The PDK used here is IHP SG13G2 with a modified .lib file: the timing, capacitance and power values were changed, while the .lef, .gds and wire RC files are unchanged. All results below are for the modified .lib, and differ from what the original PDK gives.

==> src/rtl/fractal_sync_initiator.sv <==
// Core-side endpoint of the fractal sync network: issues one barrier sync per core
// request, waits for the matching wake (or a timeout) and returns the result to the core.
//
// state  | meaning
// -------+----------------------------------------------------------
// IDLE   | ready for a core request
// ISSUE  | sync pulse on the fsync request port, wake may already match
// WAIT   | waiting for the matching wake, timeout timer running
// RESP   | result presented to the core until accepted
module fractal_sync_initiator #(
  parameter int unsigned LVL_W          = 4,
  parameter int unsigned ID_W           = 8,
  parameter int unsigned TIMEOUT_CYCLES = 1024
) (
  input  logic             clk_i,
  input  logic             rst_i,
  input  logic             core_req_valid_i,
  output logic             core_req_ready_o,
  input  logic [LVL_W-1:0] core_req_lvl_i,
  input  logic [ID_W-1:0]  core_req_id_i,
  output logic             core_rsp_valid_o,
  input  logic             core_rsp_ready_i,
  output logic             core_rsp_error_o,
  output logic             core_rsp_timeout_o,
  output logic             fsync_req_sync_o,
  output logic [LVL_W-1:0] fsync_req_lvl_o,
  output logic [ID_W-1:0]  fsync_req_id_o,
  input  logic             fsync_rsp_wake_i,
  input  logic [LVL_W-1:0] fsync_rsp_lvl_i,
  input  logic [ID_W-1:0]  fsync_rsp_id_i,
  input  logic             fsync_rsp_error_i,
  output logic             stray_o,
  output logic             busy_o
);

  localparam int unsigned TMR_W = (TIMEOUT_CYCLES == 0) ? 1 : $clog2(TIMEOUT_CYCLES + 1);
  localparam logic [TMR_W-1:0] TMR_LAST = (TIMEOUT_CYCLES == 0) ? '0 : TMR_W'(TIMEOUT_CYCLES - 1);
  localparam logic [TMR_W-1:0] TMR_MAX  = '1;

  typedef enum logic [1:0] {S_IDLE, S_ISSUE, S_WAIT, S_RESP} state_e;

  state_e           state_q, state_d;
  logic [LVL_W-1:0] lvl_q, lvl_d;
  logic [ID_W-1:0]  id_q, id_d;
  logic [TMR_W-1:0] timer_q, timer_d;
  logic             sync_q, sync_d;
  logic [LVL_W-1:0] req_lvl_q, req_lvl_d;
  logic [ID_W-1:0]  req_id_q, req_id_d;
  logic             rsp_valid_q, rsp_valid_d;
  logic             rsp_error_q, rsp_error_d;
  logic             rsp_timeout_q, rsp_timeout_d;
  logic             stray_q, stray_d;

  logic match;
  logic timeout_hit;
  logic pending;

  assign match       = fsync_rsp_wake_i && (fsync_rsp_lvl_i == lvl_q) && (fsync_rsp_id_i == id_q);
  assign timeout_hit = (TIMEOUT_CYCLES != 0) && (timer_q == TMR_LAST);
  assign pending     = (state_q == S_ISSUE) || (state_q == S_WAIT);

  always_comb begin
    state_d       = state_q;
    lvl_d         = lvl_q;
    id_d          = id_q;
    timer_d       = '0;
    rsp_error_d   = rsp_error_q;
    rsp_timeout_d = rsp_timeout_q;
    stray_d       = fsync_rsp_wake_i && !(pending && match);

    case (state_q)
      S_IDLE: begin
        if (core_req_valid_i) begin
          lvl_d = core_req_lvl_i;
          id_d  = core_req_id_i;
          if (core_req_lvl_i != '0) begin
            state_d = S_ISSUE;
          end else begin
            state_d       = S_RESP;
            rsp_error_d   = 1'b1;
            rsp_timeout_d = 1'b0;
          end
        end
      end
      S_ISSUE: begin
        if (match) begin
          state_d       = S_RESP;
          rsp_error_d   = fsync_rsp_error_i;
          rsp_timeout_d = 1'b0;
        end else begin
          state_d = S_WAIT;
        end
      end
      S_WAIT: begin
        // a wake arriving on the timeout cycle still counts as a normal completion
        if (match) begin
          state_d       = S_RESP;
          rsp_error_d   = fsync_rsp_error_i;
          rsp_timeout_d = 1'b0;
        end else if (timeout_hit) begin
          state_d       = S_RESP;
          rsp_error_d   = 1'b1;
          rsp_timeout_d = 1'b1;
        end else if (timer_q != TMR_MAX) begin
          timer_d = timer_q + TMR_W'(1);
        end else begin
          timer_d = timer_q;
        end
      end
      S_RESP: begin
        if (core_rsp_ready_i) begin
          state_d       = S_IDLE;
          rsp_error_d   = 1'b0;
          rsp_timeout_d = 1'b0;
        end
      end
      default: state_d = S_IDLE;
    endcase

    sync_d      = (state_d == S_ISSUE);
    req_lvl_d   = (state_d == S_ISSUE) ? lvl_d : '0;
    req_id_d    = (state_d == S_ISSUE) ? id_d : '0;
    rsp_valid_d = (state_d == S_RESP);
  end

  always_ff @(posedge clk_i) begin
    if (rst_i) begin
      state_q       <= S_IDLE;
      lvl_q         <= '0;
      id_q          <= '0;
      timer_q       <= '0;
      sync_q        <= 1'b0;
      req_lvl_q     <= '0;
      req_id_q      <= '0;
      rsp_valid_q   <= 1'b0;
      rsp_error_q   <= 1'b0;
      rsp_timeout_q <= 1'b0;
      stray_q       <= 1'b0;
    end else begin
      state_q       <= state_d;
      lvl_q         <= lvl_d;
      id_q          <= id_d;
      timer_q       <= timer_d;
      sync_q        <= sync_d;
      req_lvl_q     <= req_lvl_d;
      req_id_q      <= req_id_d;
      rsp_valid_q   <= rsp_valid_d;
      rsp_error_q   <= rsp_error_d;
      rsp_timeout_q <= rsp_timeout_d;
      stray_q       <= stray_d;
    end
  end

  assign core_req_ready_o   = (state_q == S_IDLE);
  assign busy_o             = (state_q != S_IDLE);
  assign core_rsp_valid_o   = rsp_valid_q;
  assign core_rsp_error_o   = rsp_error_q;
  assign core_rsp_timeout_o = rsp_timeout_q;
  assign fsync_req_sync_o   = sync_q;
  assign fsync_req_lvl_o    = req_lvl_q;
  assign fsync_req_id_o     = req_id_q;
  assign stray_o            = stray_q;

endmodule

==> config.mk <==
export PLATFORM = ihp-sg13g2
export DESIGN_NAME = fractal_sync_initiator
export DESIGN_NICKNAME = d
export VERILOG_FILES = /design/src/rtl/fractal_sync_initiator.sv
export SDC_FILE = /design/constraint.sdc
export NUM_CORES = 1
export LEC_CHECK = 0
export BUFFER_PORTS_ARGS = -buffer_cell sg13g2_buf_2
export CORE_MARGIN = 35
export CORE_UTILIZATION = 40
export DETAILED_ROUTE_END_ITERATION = 10
export LIB_FILES = /design/modified/sg13g2_stdcell_typ_1p20V_25C.lib
export PLACE_DENSITY = 0.72
export SYNTH_ARGS = -nofsm -noshare
export SYNTH_HDL_FRONTEND = slang
export SYNTH_SLANG_ARGS = --single-unit
==> constraint.sdc <==
create_clock -name clk_i -period 1.4 [get_ports clk_i]
set_input_delay 0.07 -clock clk_i [delete_from_list [all_inputs] [get_ports clk_i]]
set_output_delay 0.07 -clock clk_i [all_outputs]
set_load 0.02 [all_outputs]
==> ihp-sg13g2_excerpts/config.mk <==
# From ihp-sg13g2/config.mk (excerpt)
# A value set with ?= is a default, which the design's own settings replace.
export DONT_USE_CELLS += \
sg13g2_lgcp_1 \
sg13g2_sighold \
sg13g2_slgcp_1 \
sg13g2_dfrbp_2
export MIN_ROUTING_LAYER    ?= Metal2
export MAX_ROUTING_LAYER    ?= Metal5
==> ihp-sg13g2_excerpts/tech.lef <==
# From ihp-sg13g2/lef/sg13g2_tech.lef (excerpt)
LAYER Metal1
  TYPE ROUTING ;
  DIRECTION HORIZONTAL ;
  PITCH 0.42 ;
  WIDTH 0.16 ;
END Metal1
LAYER Metal2
  TYPE ROUTING ;
  DIRECTION VERTICAL ;
  PITCH 0.48 ;
  WIDTH 0.20 ;
END Metal2
LAYER Metal3
  TYPE ROUTING ;
  DIRECTION HORIZONTAL ;
  PITCH 0.42 ;
  WIDTH 0.20 ;
END Metal3
LAYER Metal4
  TYPE ROUTING ;
  DIRECTION VERTICAL ;
  PITCH 0.48 ;
  WIDTH 0.20 ;
END Metal4
LAYER Metal5
  TYPE ROUTING ;
  DIRECTION HORIZONTAL ;
  PITCH 0.42 ;
  WIDTH 0.20 ;
END Metal5
# From ihp-sg13g2/lef/sg13g2_stdcell.lef (excerpt)
SITE CoreSite
  CLASS CORE ;
  SIZE 0.48 BY 3.78 ;
END CoreSite
==> ihp-sg13g2_excerpts/setRC.tcl <==
# From ihp-sg13g2/setRC.tcl (excerpt)
# kohm/um and pF/um, for estimates until the routed wires are extracted.
set_layer_rc -layer Metal2 -resistance 2.53519E-03 -capacitance 1.69121E-04
set_layer_rc -layer Metal3 -resistance 1.54329E-03 -capacitance 1.82832E-04
set_layer_rc -layer Metal4 -resistance 6.31424E-04 -capacitance 1.66454E-04
set_layer_rc -layer Metal5 -resistance 6.84051E-04 -capacitance 8.57431E-05
set_wire_rc -signal -resistance 2.07259E-03 -capacitance 1.73072E-04
set_wire_rc -clock -resistance 2.48603E-03 -capacitance 1.44812E-04
==> ihp-sg13g2_excerpts/modified/cells.lib <==
/* modified .lib (not the original values) */
/* Excerpt of the modified library that the flow read. Cells: for some kinds of gate, the type with
   the most total area after synthesis of the first run. Some cells of the worst setup path after
   synthesis of the first run are included. Delay tables are given for some arcs of that path, cut
   to the rows and columns near its slews and loads. Of an arc's conditions, only those that set its
   delay on the path are kept. The other tables are samples, cut to their first index points. Other
   cells, attributes and tables are omitted. */
/* /design/modified/sg13g2_stdcell_typ_1p20V_25C.lib (modified) */
library (sg13g2_stdcell_typ_1p20V_25C) {
  delay_model : table_lookup;
  capacitive_load_unit (1,pf);
  leakage_power_unit : "1pW";
  time_unit : "1ns";
  voltage_unit : "1V";
  input_threshold_pct_fall : 50;
  input_threshold_pct_rise : 50;
  nom_voltage : 1.2;
  output_threshold_pct_fall : 50;
  output_threshold_pct_rise : 50;
  slew_lower_threshold_pct_fall : 20;
  slew_lower_threshold_pct_rise : 20;
  slew_upper_threshold_pct_fall : 80;
  slew_upper_threshold_pct_rise : 80;
  power_lut_template (POWER_7x7ds1) {
    variable_1 : input_transition_time;
    variable_2 : total_output_net_capacitance;
  }
  lu_table_template (TIMING_DELAY_7x7ds1) {
    variable_1 : input_net_transition;
    variable_2 : total_output_net_capacitance;
  }
  power_lut_template (passive_POWER_7x1ds1) {
    variable_1 : input_transition_time;
  }
  cell (sg13g2_a21o_1) {
    area : 12.7008;
    pin (X) {
      direction : "output";
      function : "((A1*A2)+B1)";
      max_capacitance : 0.3;
      timing () {
        related_pin : "B1";
        timing_sense : positive_unate;
        timing_type : combinational;
        when : "(A1 * !A2)";
        cell_fall (TIMING_DELAY_7x7ds1) {
          index_1 ("0.0186, 0.0966, 0.174");
          index_2 ("0.001, 0.0234");
          values ( \
            "0.115379, 0.198084", \
            "0.156864, 0.240045", \
            "0.187082, 0.272207" \
          );
        }
      }
    }
    pin (A1) {
      direction : "input";
      capacitance : 0.00252735;
    }
    pin (A2) {
      direction : "input";
      capacitance : 0.00261083;
    }
    pin (B1) {
      direction : "input";
      capacitance : 0.00244742;
    }
  }
  cell (sg13g2_a21oi_1) {
    area : 9.072;
    cell_leakage_power : 80.1339;
    pin (Y) {
      direction : "output";
      function : "!((A1*A2)+B1)";
      max_capacitance : 0.3;
    }
    pin (A1) {
      direction : "input";
      capacitance : 0.00280295;
    }
    pin (A2) {
      direction : "input";
      capacitance : 0.00283603;
    }
    pin (B1) {
      direction : "input";
      capacitance : 0.00267681;
    }
  }
  cell (sg13g2_a22oi_1) {
    area : 10.8486;
    pin (Y) {
      direction : "output";
      function : "!((A1*A2)+(B1*B2))";
      max_capacitance : 0.3;
      timing () {
        related_pin : "B1";
        timing_sense : negative_unate;
        timing_type : combinational;
        when : "(A1 * !A2)";
        cell_rise (TIMING_DELAY_7x7ds1) {
          index_1 ("0.0186, 0.0966, 0.174");
          index_2 ("0.001, 0.0234");
          values ( \
            "0.0729756, 0.242285", \
            "0.11212, 0.288291", \
            "0.13882, 0.332332" \
          );
        }
      }
    }
    pin (A1) {
      direction : "input";
      capacitance : 0.00288636;
    }
    pin (A2) {
      direction : "input";
      capacitance : 0.00287899;
    }
    pin (B1) {
      direction : "input";
      capacitance : 0.00282522;
    }
    pin (B2) {
      direction : "input";
      capacitance : 0.00280431;
    }
  }
  cell (sg13g2_and2_1) {
    area : 9.072;
    cell_leakage_power : 90.8226;
    pin (X) {
      direction : "output";
      function : "(A*B)";
      max_capacitance : 0.3;
      timing () {
        related_pin : "A";
        timing_sense : positive_unate;
        timing_type : combinational;
        cell_rise (TIMING_DELAY_7x7ds1) {
          index_1 ("0.0186, 0.0966");
          index_2 ("0.001, 0.0234");
          values ( \
            "0.0662975, 0.135082", \
            "0.0984872, 0.168245" \
          );
        }
      }
    }
    pin (A) {
      direction : "input";
      capacitance : 0.00284767;
    }
    pin (B) {
      direction : "input";
      capacitance : 0.00284045;
    }
  }
  cell (sg13g2_buf_1) {
    area : 7.2576;
    cell_leakage_power : 63.9839;
    pin (X) {
      direction : "output";
      function : "A";
      max_capacitance : 0.3;
      timing () {
        related_pin : "A";
        timing_sense : positive_unate;
        timing_type : combinational;
        cell_rise (TIMING_DELAY_7x7ds1) {
          index_1 ("0.0186, 0.0966, 0.174");
          index_2 ("0.001, 0.0234, 0.039");
          values ( \
            "0.0397607, 0.092252, 0.127113", \
            "0.0663794, 0.119382, 0.1543", \
            "0.0830304, 0.136623, 0.171474" \
          );
        }
      }
    }
    pin (A) {
      direction : "input";
      capacitance : 0.00187861;
    }
  }
  cell (sg13g2_dfrbpq_1) {
    area : 48.9888;
    cell_leakage_power : 423.728;
    pin (Q) {
      direction : "output";
      function : "IQ";
      max_capacitance : 0.3;
      timing () {
        related_pin : "CLK";
        timing_sense : non_unate;
        timing_type : rising_edge;
        cell_rise (TIMING_DELAY_7x7ds1) {
          index_1 ("0.0186, 0.0966");
          index_2 ("0.001, 0.0234");
          values ( \
            "0.134428, 0.190538", \
            "0.166739, 0.223344" \
          );
        }
      }
    }
    pin (CLK) {
      direction : "input";
      capacitance : 0.0026035;
      internal_power () {
        rise_power (passive_POWER_7x1ds1) {
          index_1 ("0.0186, 0.0966, 0.174");
          values ( \
            "0.00662808, 0.0063963, 0.00641214" \
          );
        }
      }
    }
    pin (D) {
      direction : "input";
      capacitance : 0.00133444;
    }
    pin (RESET_B) {
      direction : "input";
      capacitance : 0.00478146;
    }
    ff (IQ,IQN) {
      clear : "RESET_B'";
      clocked_on : "CLK";
      next_state : "D";
    }
  }
  cell (sg13g2_inv_1) {
    area : 5.4432;
    cell_leakage_power : 49.7725;
    pin (Y) {
      direction : "output";
      function : "!(A)";
      max_capacitance : 0.3;
      timing () {
        related_pin : "A";
        timing_sense : negative_unate;
        timing_type : combinational;
        cell_rise (TIMING_DELAY_7x7ds1) {
          index_1 ("0.0186, 0.0966");
          index_2 ("0.001, 0.0234");
          values ( \
            "0.0257059, 0.106121", \
            "0.0497917, 0.159224" \
          );
        }
      }
    }
    pin (A) {
      direction : "input";
      capacitance : 0.00295347;
    }
  }
  cell (sg13g2_mux2_1) {
    area : 18.144;
    cell_leakage_power : 125.633;
    pin (X) {
      direction : "output";
      function : "(!S*A0)+(S*A1)";
      max_capacitance : 0.3;
      timing () {
        related_pin : "S";
        timing_sense : negative_unate;
        timing_type : combinational;
        when : "(A0 * !A1)";
        cell_fall (TIMING_DELAY_7x7ds1) {
          index_1 ("0.0186, 0.0966, 0.174, 0.3294");
          index_2 ("0.001, 0.0234");
          values ( \
            "0.115044, 0.169888", \
            "0.142753, 0.197538", \
            "0.160411, 0.215097", \
            "0.185739, 0.240503" \
          );
        }
      }
    }
    pin (A0) {
      direction : "input";
      capacitance : 0.00280836;
    }
    pin (A1) {
      direction : "input";
      capacitance : 0.00291346;
    }
    pin (S) {
      direction : "input";
      capacitance : 0.00510081;
    }
  }
  cell (sg13g2_nand2_1) {
    area : 7.2576;
    cell_leakage_power : 63.3716;
    pin (Y) {
      direction : "output";
      function : "!(A*B)";
      max_capacitance : 0.3;
      internal_power () {
        related_pin : "B";
        rise_power (POWER_7x7ds1) {
          index_1 ("0.0186, 0.0966, 0.174");
          index_2 ("0.001, 0.0234, 0.039");
          values ( \
            "0.00163043, 0.00175375, 0.00173312", \
            "0.00150292, 0.00163996, 0.00164431", \
            "0.00160016, 0.00158842, 0.00161944" \
          );
        }
      }
    }
    pin (A) {
      direction : "input";
      capacitance : 0.00236646;
    }
    pin (B) {
      direction : "input";
      capacitance : 0.00244206;
    }
  }
  cell (sg13g2_nand4_1) {
    area : 10.8864;
    pin (Y) {
      direction : "output";
      function : "!(A*B*C*D)";
      max_capacitance : 0.3;
      timing () {
        related_pin : "D";
        timing_sense : negative_unate;
        timing_type : combinational;
        cell_fall (TIMING_DELAY_7x7ds1) {
          index_1 ("0.0186, 0.0966");
          index_2 ("0.001, 0.0234");
          values ( \
            "0.116139, 0.365246", \
            "0.152312, 0.405979" \
          );
        }
      }
    }
    pin (A) {
      direction : "input";
      capacitance : 0.00235424;
    }
    pin (B) {
      direction : "input";
      capacitance : 0.00246848;
    }
    pin (C) {
      direction : "input";
      capacitance : 0.00248384;
    }
    pin (D) {
      direction : "input";
      capacitance : 0.00245946;
    }
  }
  cell (sg13g2_nor4_1) {
    area : 10.8864;
    cell_leakage_power : 42.8976;
    pin (Y) {
      direction : "output";
      function : "!(A+B+C+D)";
      max_capacitance : 0.3;
      timing () {
        related_pin : "A";
        timing_sense : negative_unate;
        timing_type : combinational;
        cell_rise (TIMING_DELAY_7x7ds1) {
          index_1 ("0.0186, 0.0966");
          index_2 ("0.001, 0.0234");
          values ( \
            "0.1066, 0.351994", \
            "0.129868, 0.375979" \
          );
        }
      }
    }
    pin (A) {
      direction : "input";
      capacitance : 0.0022998;
    }
    pin (B) {
      direction : "input";
      capacitance : 0.00231231;
    }
    pin (C) {
      direction : "input";
      capacitance : 0.00228869;
    }
    pin (D) {
      direction : "input";
      capacitance : 0.00218109;
    }
  }
  cell (sg13g2_o21ai_1) {
    area : 9.072;
    cell_leakage_power : 51.9224;
    pin (Y) {
      direction : "output";
      function : "!((A1+A2)*B1)";
      max_capacitance : 0.3;
      timing () {
        related_pin : "A1";
        timing_sense : negative_unate;
        timing_type : combinational;
        cell_rise (TIMING_DELAY_7x7ds1) {
          index_1 ("0.0186, 0.0966");
          index_2 ("0.001, 0.0234, 0.039");
          values ( \
            "0.0574837, 0.192319, 0.284646", \
            "0.0819995, 0.220188, 0.312758" \
          );
        }
      }
    }
    pin (A1) {
      direction : "input";
      capacitance : 0.00273096;
    }
    pin (A2) {
      direction : "input";
      capacitance : 0.00270589;
    }
    pin (B1) {
      direction : "input";
      capacitance : 0.0025998;
    }
  }
  cell (sg13g2_or4_1) {
    area : 14.5152;
    cell_leakage_power : 69.501;
    pin (X) {
      direction : "output";
      function : "(A+B+C+D)";
      max_capacitance : 0.3;
      timing () {
        related_pin : "B";
        timing_sense : positive_unate;
        timing_type : combinational;
        cell_fall (TIMING_DELAY_7x7ds1) {
          index_1 ("0.0966, 0.174, 0.3294");
          index_2 ("0.001, 0.0234");
          values ( \
            "0.257735, 0.365727", \
            "0.282295, 0.391043", \
            "0.3204, 0.4328" \
          );
        }
      }
    }
    pin (A) {
      direction : "input";
      capacitance : 0.00263961;
    }
    pin (B) {
      direction : "input";
      capacitance : 0.00254709;
    }
    pin (C) {
      direction : "input";
      capacitance : 0.00251368;
    }
    pin (D) {
      direction : "input";
      capacitance : 0.00242994;
    }
  }
  cell (sg13g2_tiehi) {
    area : 7.2576;
    cell_leakage_power : 24.9684;
    pin (L_HI) {
      direction : "output";
      function : "1";
    }
  }
  cell (sg13g2_xnor2_1) {
    area : 14.5152;
    cell_leakage_power : 85.6975;
    pin (Y) {
      direction : "output";
      function : "!(A^B)";
      max_capacitance : 0.3;
      timing () {
        related_pin : "B";
        timing_sense : positive_unate;
        timing_type : combinational;
        when : "A";
        cell_rise (TIMING_DELAY_7x7ds1) {
          index_1 ("0.0186, 0.0966");
          index_2 ("0.001, 0.0234, 0.039");
          values ( \
            "0.0599033, 0.118708, 0.15638", \
            "0.0882913, 0.148423, 0.186444" \
          );
        }
      }
      internal_power () {
        related_pin : "B";
        rise_power (POWER_7x7ds1) {
          index_1 ("0.0186, 0.0966");
          index_2 ("0.001, 0.0234");
          values ( \
            "0.00596599, 0.0059412", \
            "0.0057131, 0.00583134" \
          );
        }
      }
    }
    pin (A) {
      direction : "input";
      capacitance : 0.0047223;
    }
    pin (B) {
      direction : "input";
      capacitance : 0.00427418;
    }
  }
}
(results with the modified .lib)
Cells and area after synthesis of the first run, for the excerpt's cell types --
Instances and area:
- dfrbpq_1 | count 42, area 2057.5 µm²
- nand2_1 | count 35, area 254.0 µm²
- xnor2_1 | count 14, area 203.2 µm²
- nor4_1 | count 15, area 163.3 µm²
- a21oi_1 | count 17, area 154.2 µm²
- buf_1 | count 9, area 65.3 µm²
- nand4_1 | count 6, area 65.3 µm²
- inv_1 | count 9, area 49.0 µm²
- mux2_1 | count 2, area 36.3 µm²
- and2_1 | count 3, area 27.2 µm²
- o21ai_1 | count 3, area 27.2 µm²
- a21o_1 | count 2, area 25.4 µm²
- a22oi_1 | count 2, area 21.7 µm²
- or4_1 | count 1, area 14.5 µm²
- tiehi | count 1, area 7.3 µm²
- other types (11) | count 39, area 384.7 µm²
- all cells | count 200, area 3556.1 µm²

Slew, load and delay along the worst setup path after synthesis of the first run --
No wires, ideal clock.
Start of the path: path kind reg-to-reg, launch clock arrival 0.0000 ns
Arc by arc:
- dfrbpq_1 | timing arc CLK to Q, edge in and out rise to rise, input transition 0.0000 ns, load capacitance 0.0067 pF, arc delay 0.1410 ns, output arrival 0.1410 ns
- xnor2_1 | timing arc B to Y, edge in and out rise to rise, input transition 0.0336 ns, load capacitance 0.0026 pF, arc delay 0.0694 ns, output arrival 0.2104 ns
- nand4_1 | timing arc D to Y, edge in and out rise to fall, input transition 0.0475 ns, load capacitance 0.0069 pF, arc delay 0.1959 ns, output arrival 0.4063 ns
- or4_1 | timing arc B to X, edge in and out fall to fall, input transition 0.1619 ns, load capacitance 0.0076 pF, arc delay 0.3104 ns, output arrival 0.7167 ns
- a22oi_1 | timing arc B1 to Y, edge in and out fall to rise, input transition 0.0717 ns, load capacitance 0.0081 pF, arc delay 0.1547 ns, output arrival 0.8714 ns
- mux2_1 | timing arc S to X, edge in and out rise to fall, input transition 0.1441 ns, load capacitance 0.0024 pF, arc delay 0.1570 ns, output arrival 1.0284 ns
- a21o_1 | timing arc B1 to X, edge in and out fall to fall, input transition 0.0288 ns, load capacitance 0.0013 pF, arc delay 0.1220 ns, output arrival 1.1505 ns
At the end point: data arrival time 1.1505 ns, data required time 1.2959 ns, slack 0.1454 ns

(results with the modified .lib)
==> impl_results.md, run 1 <==
* Run status: complete, no violations
* Fin crit period at about 1.3 ns
* Crit share post-route at a little over nine tenths
* N_taps at 0
* Clk Latency, worst-skew pair at around 0.17 ns
* P_leak at ~130 nW
* Sequential share of the synthesized area at approximately 58%
* Largest family of logic cells by synthesized area: simple AND/OR/NAND/NOR gates
* Vias/cell at between 5 and 6
* CTS Sinks at 42
* Share of cells above drive strength 1 at 19.6%
* CTS root buf: buf_4
* Area Overhead vs Synth at 28.1%
* Peak VDD IR at 4.22 mV
* GP Congestion at 0.505
* GRT Resource Usage Total at under 10%
* DRT Pass-1 Iters at 4
* XOR/XNOR Fraction of Synth Area at 7.35%
* Die span in y at ~160 µm
* Synthesized-area fraction occupied by and/or/nand/nor cells at 23.4%
* DRC Markers at 0
* Nets at 342
* Relative slew slack at 90.6%
* Hold depth at 2
* Post-synthesis compound-gate area fraction at 6.43%
* Die area at 0.0270 mm²
* Hold Crit Class: input pin to flip-flop
* CORE AREA at 0.00853 mm²
* Via count at 1631
* Post-Place Setup Slack at 0.0280 ns
* Post-synthesis mux area share at 1.58%
* CTS buffer count at 9
* Total routed wirelength at 7500 µm
* FP Rows at 24
* Yosys warns at 1
* First-pass GRT wire length at 11200 µm
* Final Power at 1.59 mW
* Cell variety after synth at 26
* Post-synthesis cell count at 200
* I/O Buffers at 48
* Worst endpoint data arrival time at 1.41 ns
* Fill cell count at 500
* CTS tree: done
* Hold-fix buffers, CTS at 0
* Required time of the critical path at roughly 1.5 ns
* Post-Synthesis Cell Area at approximately 0.0036 mm²
* Final TNS setup at 0 ns
* # diodes at 0
* Register-to-Register Path Depth at 6
* Fmax achieved at 743 MHz
* Crit Path Category: flip-flop to flip-flop
* Hold_sp: rst_i
* Max-Cap Viols at 0
* Hold Violations, Final at 0
* H-tree depth at 3
* R2R setup slack at 0.05 ns
* Reg clk slew, reported paths at 0.03 ns
* Max-fanout violation count at 0
* Power density over the cells at 349 mW/mm²
* Starting DRT DRC Count at 92
* Worst R2R End: core_rsp_error_o
* Initial core utilization at a little over two fifths
* Startpoint types: flip-flop
* Mean post-synth cell area at 17.8 µm²
* Worst-margin pin slew at between 0.2 and 0.25 ns
* Crit-path max FO at 3
* Synth Register Bits at 42
* Initial antenna violation count at 0
* Hold Path End: lvl_q[3]
* PnR worst setup slack at 0.0540 ns
* Finish-stage setup viols at 0
* Final Skew at 0.00399 ns
* Clock Tree Buf Depth at 2
* Vias in the first global route at 1689
* Worst r2r src: lvl_q[3]
* Final ANT Viol Nets at 0
* HPWL after detailed placement at 6320 µm
* Wire length per cell at 23.7 µm
* Die X at between 150 and 200 µm
* Grt ovf at 0
* Setup crit end kind: flip-flop
* Max-slew violation count at 0
* RSZ-0062 raised after global routing: true
* Top-level I/O count at 49
* Largest net degree at the start of global routing at 9
==> power by group <==
| part | internal [mW] | switching (mW) |
|---|---|---|
| clock network | 0.146 | 0.254 |
| logic | 0.0566 | 0.109 |
| registers | 1.01 | 0.0157 |
==> placed cells by master (no fill, tap or decap), drive strengths merged <==
| cell | synthesis | routed |
|---|---|---|
| a21oi | 17 | 17 |
| a22oi | 2 | 2 |
| xor2 | 4 | 4 |
| xnor2 | 14 | 14 |
| nand2 | 35 | 35 |
| and2 | 3 | 3 |
| and3 | 2 | 2 |
| nor2 | 17 | 17 |
| nand3 | 2 | 2 |
| nor3 | 6 | 6 |
| nor2b | 1 | 1 |
| inv | 9 | 15 |
| buf | 9 | 78 |
| nor4 | 16 | 16 |
| dfrbpq | 42 | 42 |
| nand3b | 1 | 1 |
| o21ai | 3 | 3 |
| and4 | 1 | 1 |
| or4 | 1 | 1 |
| tiehi | 1 | 42 |
| nand2b | 3 | 3 |
| nand4 | 6 | 6 |
| a21o | 2 | 2 |
| mux2 | 3 | 3 |
==> Yosys cell counts (all sizes together) <==
master	count	area share, %
a21oi	17	4.3
tiehi	1	0.20
nor4	16	5.2
and3	2	0.71
o21ai	3	0.77
and4	1	0.41
or4	1	0.41
xnor2	14	5.7
nor2	17	3.5
xor2	4	1.6
nand2b	3	0.77
nand4	6	1.8
nand3	2	0.51
dfrbpq	42	58
buf	9	1.8
nand3b	1	0.36
mux2	3	1.6
inv	9	1.4
and2	3	0.77
a22oi	2	0.61
a21o	2	0.71
nor2b	1	0.26
nor3	6	1.5
nand2	35	7.1
==> layer usage <==
layer   up-vias  wire [µm]  GRT usage [%]
Metal2      702       4030           9.70
Metal1      898          -              -
Metal3       31       3270           6.16
Metal4        0        199              0
Metal5        -          0              0
==> critical path: stages (launching register included) <==
cell	delay [ns]
dfrbpq_1	0.16
xnor2_1	0.08
nand4_1	0.20
or4_1	0.33
a22oi_1	0.17
mux2_1	0.16
a21o_1	0.13
==> flip-flops by register name, summed over array words and instances, names as in the netlist <==
signal,cells
core_rsp_valid_o,1
fsync_req_lvl_o,4
core_rsp_error_o,1
timer_q,11
lvl_q,4
fsync_req_id_o,8
core_rsp_timeout_o,1
stray_o,1
id_q,8
state_q,2
fsync_req_sync_o,1
==> cell type report <==
| type | instances | area, µm² | share of cell area, % |
|---|---|---|---|
| clock buffers | 9 | 131 | 2.87 |
| clock inverters | 6 | 32.7 | 0.717 |
| inverters | 9 | 49.0 | 1.08 |
| multi-input cells | 139 | 1390 | 30.5 |
| flip-flops and latches | 42 | 2060 | 45.2 |
| tie cells | 42 | 305 | 6.69 |
| repair buffers | 69 | 590 | 12.9 |
==> per-stage QoR <==
step	std cells	hold slack (ns)	utilization, %	area, µm²
6_report	316	0.0510	53.4	4550
2_1_floorplan	241	0.170	-	3850
5_1_grt	316	0.0451	53.4	4550
3_3_place_gp	296	0.227	50.9	4340
3_5_place_dp	296	0.230	50.9	4340
4_1_cts	311	0.0487	52.8	4500
==> repair_timing <==
item	4_1_cts	5_1_grt
endpoints found under the setup margin	0	1
resized for setup	0	3
setup buffers	0	5
==> logic make-up (layout without fill, tap and decap cells) <==
family          count (synthesis)  in the layout
compound gates                 24             24
xor+xnor                       18             18
buf+inv                        18             93
flops                          42             42
mux                             3              3
other cells                     1             42
simple gates                   94             94
==> how the worst max path moves through the flow <==
stage / endpoint / from
floorplan: core_rsp_error_o / id_q[7]
global route: core_rsp_error_o / timer_q[1]
finish: core_rsp_error_o / lvl_q[3]
CTS: core_rsp_error_o / lvl_q[2]
detailed placement: core_rsp_error_o / lvl_q[1]
global placement: core_rsp_error_o / id_q[7]
No activity file was read; power rests on OpenSTA's default activity.
==> inputs of run 2 (changes only) <==
--- a/config.mk
+++ b/config.mk
@@ -7,10 +7,10 @@
 export LEC_CHECK = 0
 export BUFFER_PORTS_ARGS = -buffer_cell sg13g2_buf_2
 export CORE_MARGIN = 35
-export CORE_UTILIZATION = 40
+export CORE_UTILIZATION = 46
 export DETAILED_ROUTE_END_ITERATION = 10
 export LIB_FILES = /design/modified/sg13g2_stdcell_typ_1p20V_25C.lib
-export PLACE_DENSITY = 0.72
+export PLACE_DENSITY = 0.8
 export SYNTH_ARGS = -nofsm -noshare
 export SYNTH_HDL_FRONTEND = slang
 export SYNTH_SLANG_ARGS = --single-unit
(results with the modified .lib)
==> run 2 against run 1 <==
Net effect:
- register-to-register slack worse by 0.04 ns
- final cell count fell by 0.32%
- non-clock buffer count fell by 1
- maximum frequency decreased by 2.7%
- first-iteration DRC count is 24% higher
- critical path depth did not move
- clock-buffer cell count did not move
- setup slack lost 0.038 ns
- clock power is 1% higher
- critical path type unchanged
- critical endpoint unchanged
- largest cell class unchanged
- highest routed layer unchanged
==> impl_results.md, run 2 (synthesis gave the netlist of run 1 again) <==
* Run status: complete, no violations
* GRT Resource Usage Total at around 4.2%
* Internal power at 1.21 mW
* Total routed wirelength at 7480 µm
* DRC Markers at 0
* Commonest cells after routing, fill and taps aside: 50 x buf_2, 42 x tiehi, 41 x dfrbpq_1
* CTS buffer count at 9
* Crit Path Category: flip-flop to flip-flop
* Peak VDD IR at about 1.9 mV
* DR WL Metal3 at 2900 µm
* Fill cell count at about 400
* N_taps at 0
* Fmax achieved at between 700 and 800 MHz
* Metal2 wire length at 4450 µm
* Wire length per cell at 23.7 µm
* Crit path from: id_q[3]
* Largest net degree at the start of global routing at 9
* Die span in y at 158 µm
* CORE AREA at 0.00730 mm²
* Setup crit end kind: flip-flop
* CTS root buf: buf_4
* Clock power frac at 25.4%
* Worst endpoint data arrival time at between 1 and 1.5 ns
* Metal4 wire len at roughly 120 µm
* Worst hold margin at around 0.036 ns
* Grt ovf at 0
* Post-Place Setup Slack at about 0.0042 ns
* # diodes at 0
* Crit share post-route at 98.8%
* Worst-margin pin slew at 0.225 ns
* Final Skew at 0.00361 ns
* Power density over the cells at 351 mW/mm²
* Starting DRT DRC Count at roughly 110
* Crit-path max FO at 3
* Max FFs per register at 11
* Largest Register: timer_q
* H-tree depth at 3
* R2R setup slack at 0.02 ns
* GP Congestion at 0.506
* PnR worst setup slack at 0.0161 ns
* P_leak at around 94 nW
* Initial core utilization at 48.7%
* Max-slew violation count at 0
* DRT Pass-1 Iters at 4
* Sequential share of power at 64.1%
* Hold-fix buffers, CTS at 0
* CTS tree: done
* RSZ-0062 raised after global routing: true
* I/O Buffers at 48
* Register Area at 0.00206 mm²
* CTS Sinks at 42
* Max-fanout violation count at 0
* Comb pwr share at 10.5%
* Delay of the slowest critical-path stage at approximately 0.31 ns
* First-pass GRT wire length at 11100 µm
* Hold_sp: rst_i
* Initial antenna violation count at 0
* Fin crit period at roughly 1.4 ns
* Critical path's slowest cell: or4_1
* Final ANT Viol Nets at 0
* Share of cells above drive strength 1 at 20.0%
* Top Layer Used: Metal4
* Clock Tree Buf Depth at 2
* Startpoint types: flip-flop
* Die X at 158 µm
* Die area at 0.0249 mm²
* Hold Violations, Final at 0
* Most common cell after layout, fill and taps aside: buf_2
* Multi-input logic area at approximately 0.0014 mm²
* Area Overhead vs Synth at 27.8%
* P_sw at 0.386 mW
* Worst r2r src: id_q[3]
* Relative slew slack at about 91%
* Clk Latency, worst-skew pair at 0.17 ns
* Top-level I/O count at 49
* Vias/cell at between 5 and 6
* Reg clk slew, reported paths at 0.04 ns
* Hold Crit Class: input pin to flip-flop
* Cells along the critical path: xnor2_1 > nand4_1 > or4_1 > a22oi_1 > mux2_1 > a21o_1
* Sw frac at 24.2%
* Vias in the first global route at 1642
* Nets at 341
* Max-Cap Viols at 0
* HPWL after detailed placement at 6230 µm
* Required time of the critical path at 1.47 ns
* Finish-stage setup viols at 0
* FP Rows at 22
* Via count at approximately 1600
==> run 2: area by class of cell <==
type	count	share of cell area [%]
clock buffers	9	2.87
clock inverters	6	0.719
inverters	9	1.08
multi-input cells	139	30.5
flip-flops and latches	42	45.3
tie cells	42	6.71
repair buffers	68	12.9
==> run 2: path summary, 6_finish.rpt <==
kind / end / depth (start not counted)
hold reg to reg: timer_q[10] / 1
setup reg to reg: core_rsp_error_o / 6
setup / recovery: core_rsp_error_o / 6
hold / removal: state_q[1] / 2
==> run 2: per-layer routing <==
metal / vias to the layer above / track usage [%]
Metal3: 28 / 6.09
Metal1: 902 / -
Metal2: 676 / 11.3
Metal4: 0 / 0
Metal5: - / 0
==> run 2: worst max-delay path: cells and delay by family (launching register included) <==
| family | cells | cell delay [ns] |
|---|---|---|
| and+or+nand+nor | 2 | 0.54 |
| muxes | 1 | 0.16 |
| AOI/OAI and AO/OA | 2 | 0.32 |
| xor gates and xnor gates | 1 | 0.08 |
| DFF | 1 | 0.16 |
==> run 2: stage by stage <==
step	util, %	std cells	TNS, ns	cell area [µm²]	power [mW]
final	62.2	315	0	4550	1.60
after detailed placement	59.4	296	0	4340	1.20
after global routing	62.2	315	-0.0205	4550	1.68
after global placement	59.4	296	0	4340	1.19
after CTS	61.7	311	0	4510	1.61
after floorplan	-	241	0	3850	1.13
==> run 2: power by group through the flow <==
stage / registers, mW / logic (mW) / clock network (mW)
after floorplan: 1.03 / 0.0940 / 0
after global placement: 1.03 / 0.159 / 0
after detailed placement: 1.03 / 0.164 / 0
after CTS: 1.02 / 0.165 / 0.422
after global routing: 1.03 / 0.192 / 0.459
final: 1.02 / 0.167 / 0.406
==> run 2: what timing repair did <==
| item | CTS | global route |
|---|---|---|
| resized for setup | 0 | 3 |
| setup endpoints to repair | 1 | 2 |
| setup buffers | 0 | 4 |
| pin swaps | 1 | 4 |
==> inputs of run 3 (changes only) <==
--- a/config.mk
+++ b/config.mk
@@ -7,10 +7,10 @@
 export LEC_CHECK = 0
 export BUFFER_PORTS_ARGS = -buffer_cell sg13g2_buf_2
 export CORE_MARGIN = 35
-export CORE_UTILIZATION = 46
+export CORE_UTILIZATION = 35
 export DETAILED_ROUTE_END_ITERATION = 10
 export LIB_FILES = /design/modified/sg13g2_stdcell_typ_1p20V_25C.lib
-export PLACE_DENSITY = 0.8
+export PLACE_DENSITY = 0.65
 export SYNTH_ARGS = -nofsm -noshare
 export SYNTH_HDL_FRONTEND = slang
 export SYNTH_SLANG_ARGS = --single-unit
(results with the modified .lib)
==> run 3 against run 2 <==
Net effect:
- first-iteration DRC count fell by 22%
- die area rose by 17%
- critical endpoint unchanged
- combinational power fell by 4%
- non-clock buffer count fell by 4
- highest routed layer unchanged
- hold slack improved by 0.013 ns
- via count fell by 1.3%
- clock-buffer cell count did not move
- routed wire length fell by 1.8%
- sequential power barely moved
- clock skew rose by 0.0011 ns
- power barely moved
==> impl_results.md, run 3 (synthesis gave the netlist of run 1 again) <==
* Run status: complete, no violations
* Final Skew at 0.00473 ns
* Peak VDD IR at 10.6 mV
* FP Rows at 25
* Setup crit end kind: flip-flop
* Non-Filler Instances at about 310
* Die area at slightly below 0.03 mm²
* Hold Crit Class: input pin to flip-flop
* Most common cell after layout, fill and taps aside: buf_2
* HPWL after detailed placement at 6110 µm
* Fmax achieved at 742 MHz
* Relative slew slack at 91.2%
* Final Power at 1.60 mW
* Total routed wirelength at 7340 µm
* DRC Markers at 0
* Grt ovf at 0
* Final TNS setup at 0 ns
* # diodes at 0
* Via count at 1585
* Startpoint types: flip-flop
* P_leak at 151 nW
* Vias/cell at 5.10
* Worst path top cell family by delay: simple AND/OR/NAND/NOR gates
* Delay of the slowest critical-path stage at just over 0.3 ns
* CTS Sinks at 42
* Max-slew violation count at 0
* Placed insts at 296
* Max FFs per register at 11
* CTS buffer count at 9
* Initial core utilization at 37.5%
* Crit-path max FO at 3
* Cells along the critical path: xnor2_1 > nand4_1 > or4_1 > a22oi_1 > mux2_1 > a21o_1
* Finish-stage setup viols at 0
* RSZ-0062 raised after global routing: false
* Worst hold margin at 0.0490 ns
* Nets at between 300 and 400
* First-pass GRT wire length at 10900 µm
* Worst Path Buf+Inv at 0
* Largest net degree at the start of global routing at 9
* Top-level I/O count at 49
* Worst-margin pin slew at 0.220 ns
* Initial antenna violation count at 0
* Commonest cells after routing, fill and taps aside: 48 x buf_2, 42 x dfrbpq_1, 42 x tiehi
* Fin area at 0.00451 mm²
* Area Overhead vs Synth at 26.9%
* DRT Pass-1 Iters at 4
* Final ANT Viol Nets at 0
* CORE AREA at around 0.0095 mm²
* I/O Buffers at 48
* CTS root buf: buf_4
* Crit Path Category: flip-flop to flip-flop
* Die span in y at 171 µm
* CTS tree: done
* Max-fanout violation count at 0
* H-tree depth at 3
* Hold Violations, Final at 0
* Starting DRT DRC Count at 89
* PnR worst setup slack at approximately 0.053 ns
* Vias in the first global route at around 1700
* Worst endpoint data arrival time at 1.41 ns
* Fin crit period at between 1 and 1.5 ns
* Required time of the critical path at 1.47 ns
* Clock Tree Buf Depth at 2
* Largest Register: timer_q
* GP Congestion at 0.508
* Crit share post-route at just under 100%
* Share of cells above drive strength 1 at between 10% and 20%
* Clk Latency, worst-skew pair at about 0.17 ns
* Power density over the cells at about 350 mW/mm²
* Critical path's slowest cell: or4_1
* Reg clk slew, reported paths at 0.04 ns
* Placed cell areas at 0.00434 mm²
* Max-Cap Viols at 0
* Die X at approximately 170 µm
* N_taps at 0
* Post-Place Setup Slack at 0.0167 ns
* Layout Utilization at 47.6%
* Wire length per cell at 23.6 µm
* GRT Resource Usage Total at 3.52%
-- run 3: power by group --
part	internal, mW	switching [mW]	total, mW
clock network	0.147	0.267	0.413
logic	0.0553	0.105	0.161
registers	1.01	0.0149	1.02
-- run 3: repair_timing --
item / 4_1_cts / 5_1_grt
setup buffers: 0 / 0
hold buffers: 0 / 0
endpoints found under the setup margin: 0 / 1
resized for setup: 0 / 1
-- run 3: area by class of cell --
type	instances	area [µm²]
fillers	589	4970
flip-flops and latches	42	2060
multi-input cells	139	1390
repair buffers	64	552
tie cells	42	305
clock buffers	9	131
inverters	9	49.0
clock inverters	6	32.7
-- run 3: final timing paths --
check,cells past startpoint,slack (ns),from,end
hold / removal,2,0.05,rst_i,lvl_q[3]
setup reg to reg,6,0.05,lvl_q[3],core_rsp_error_o
hold reg to reg,1,0.27,timer_q[10],timer_q[10]
setup / recovery,6,0.05,lvl_q[3],core_rsp_error_o
-- run 3: layer usage --
| layer | up-vias | global-route usage [%] | wire length, µm |
|---|---|---|---|
| Metal1 | 892 | - | - |
| Metal2 | 681 | 8.56 | 4010 |
| Metal3 | 12 | 5.81 | 3270 |
| Metal4 | 0 | 0 | 59 |
| Metal5 | - | 0 | 0 |
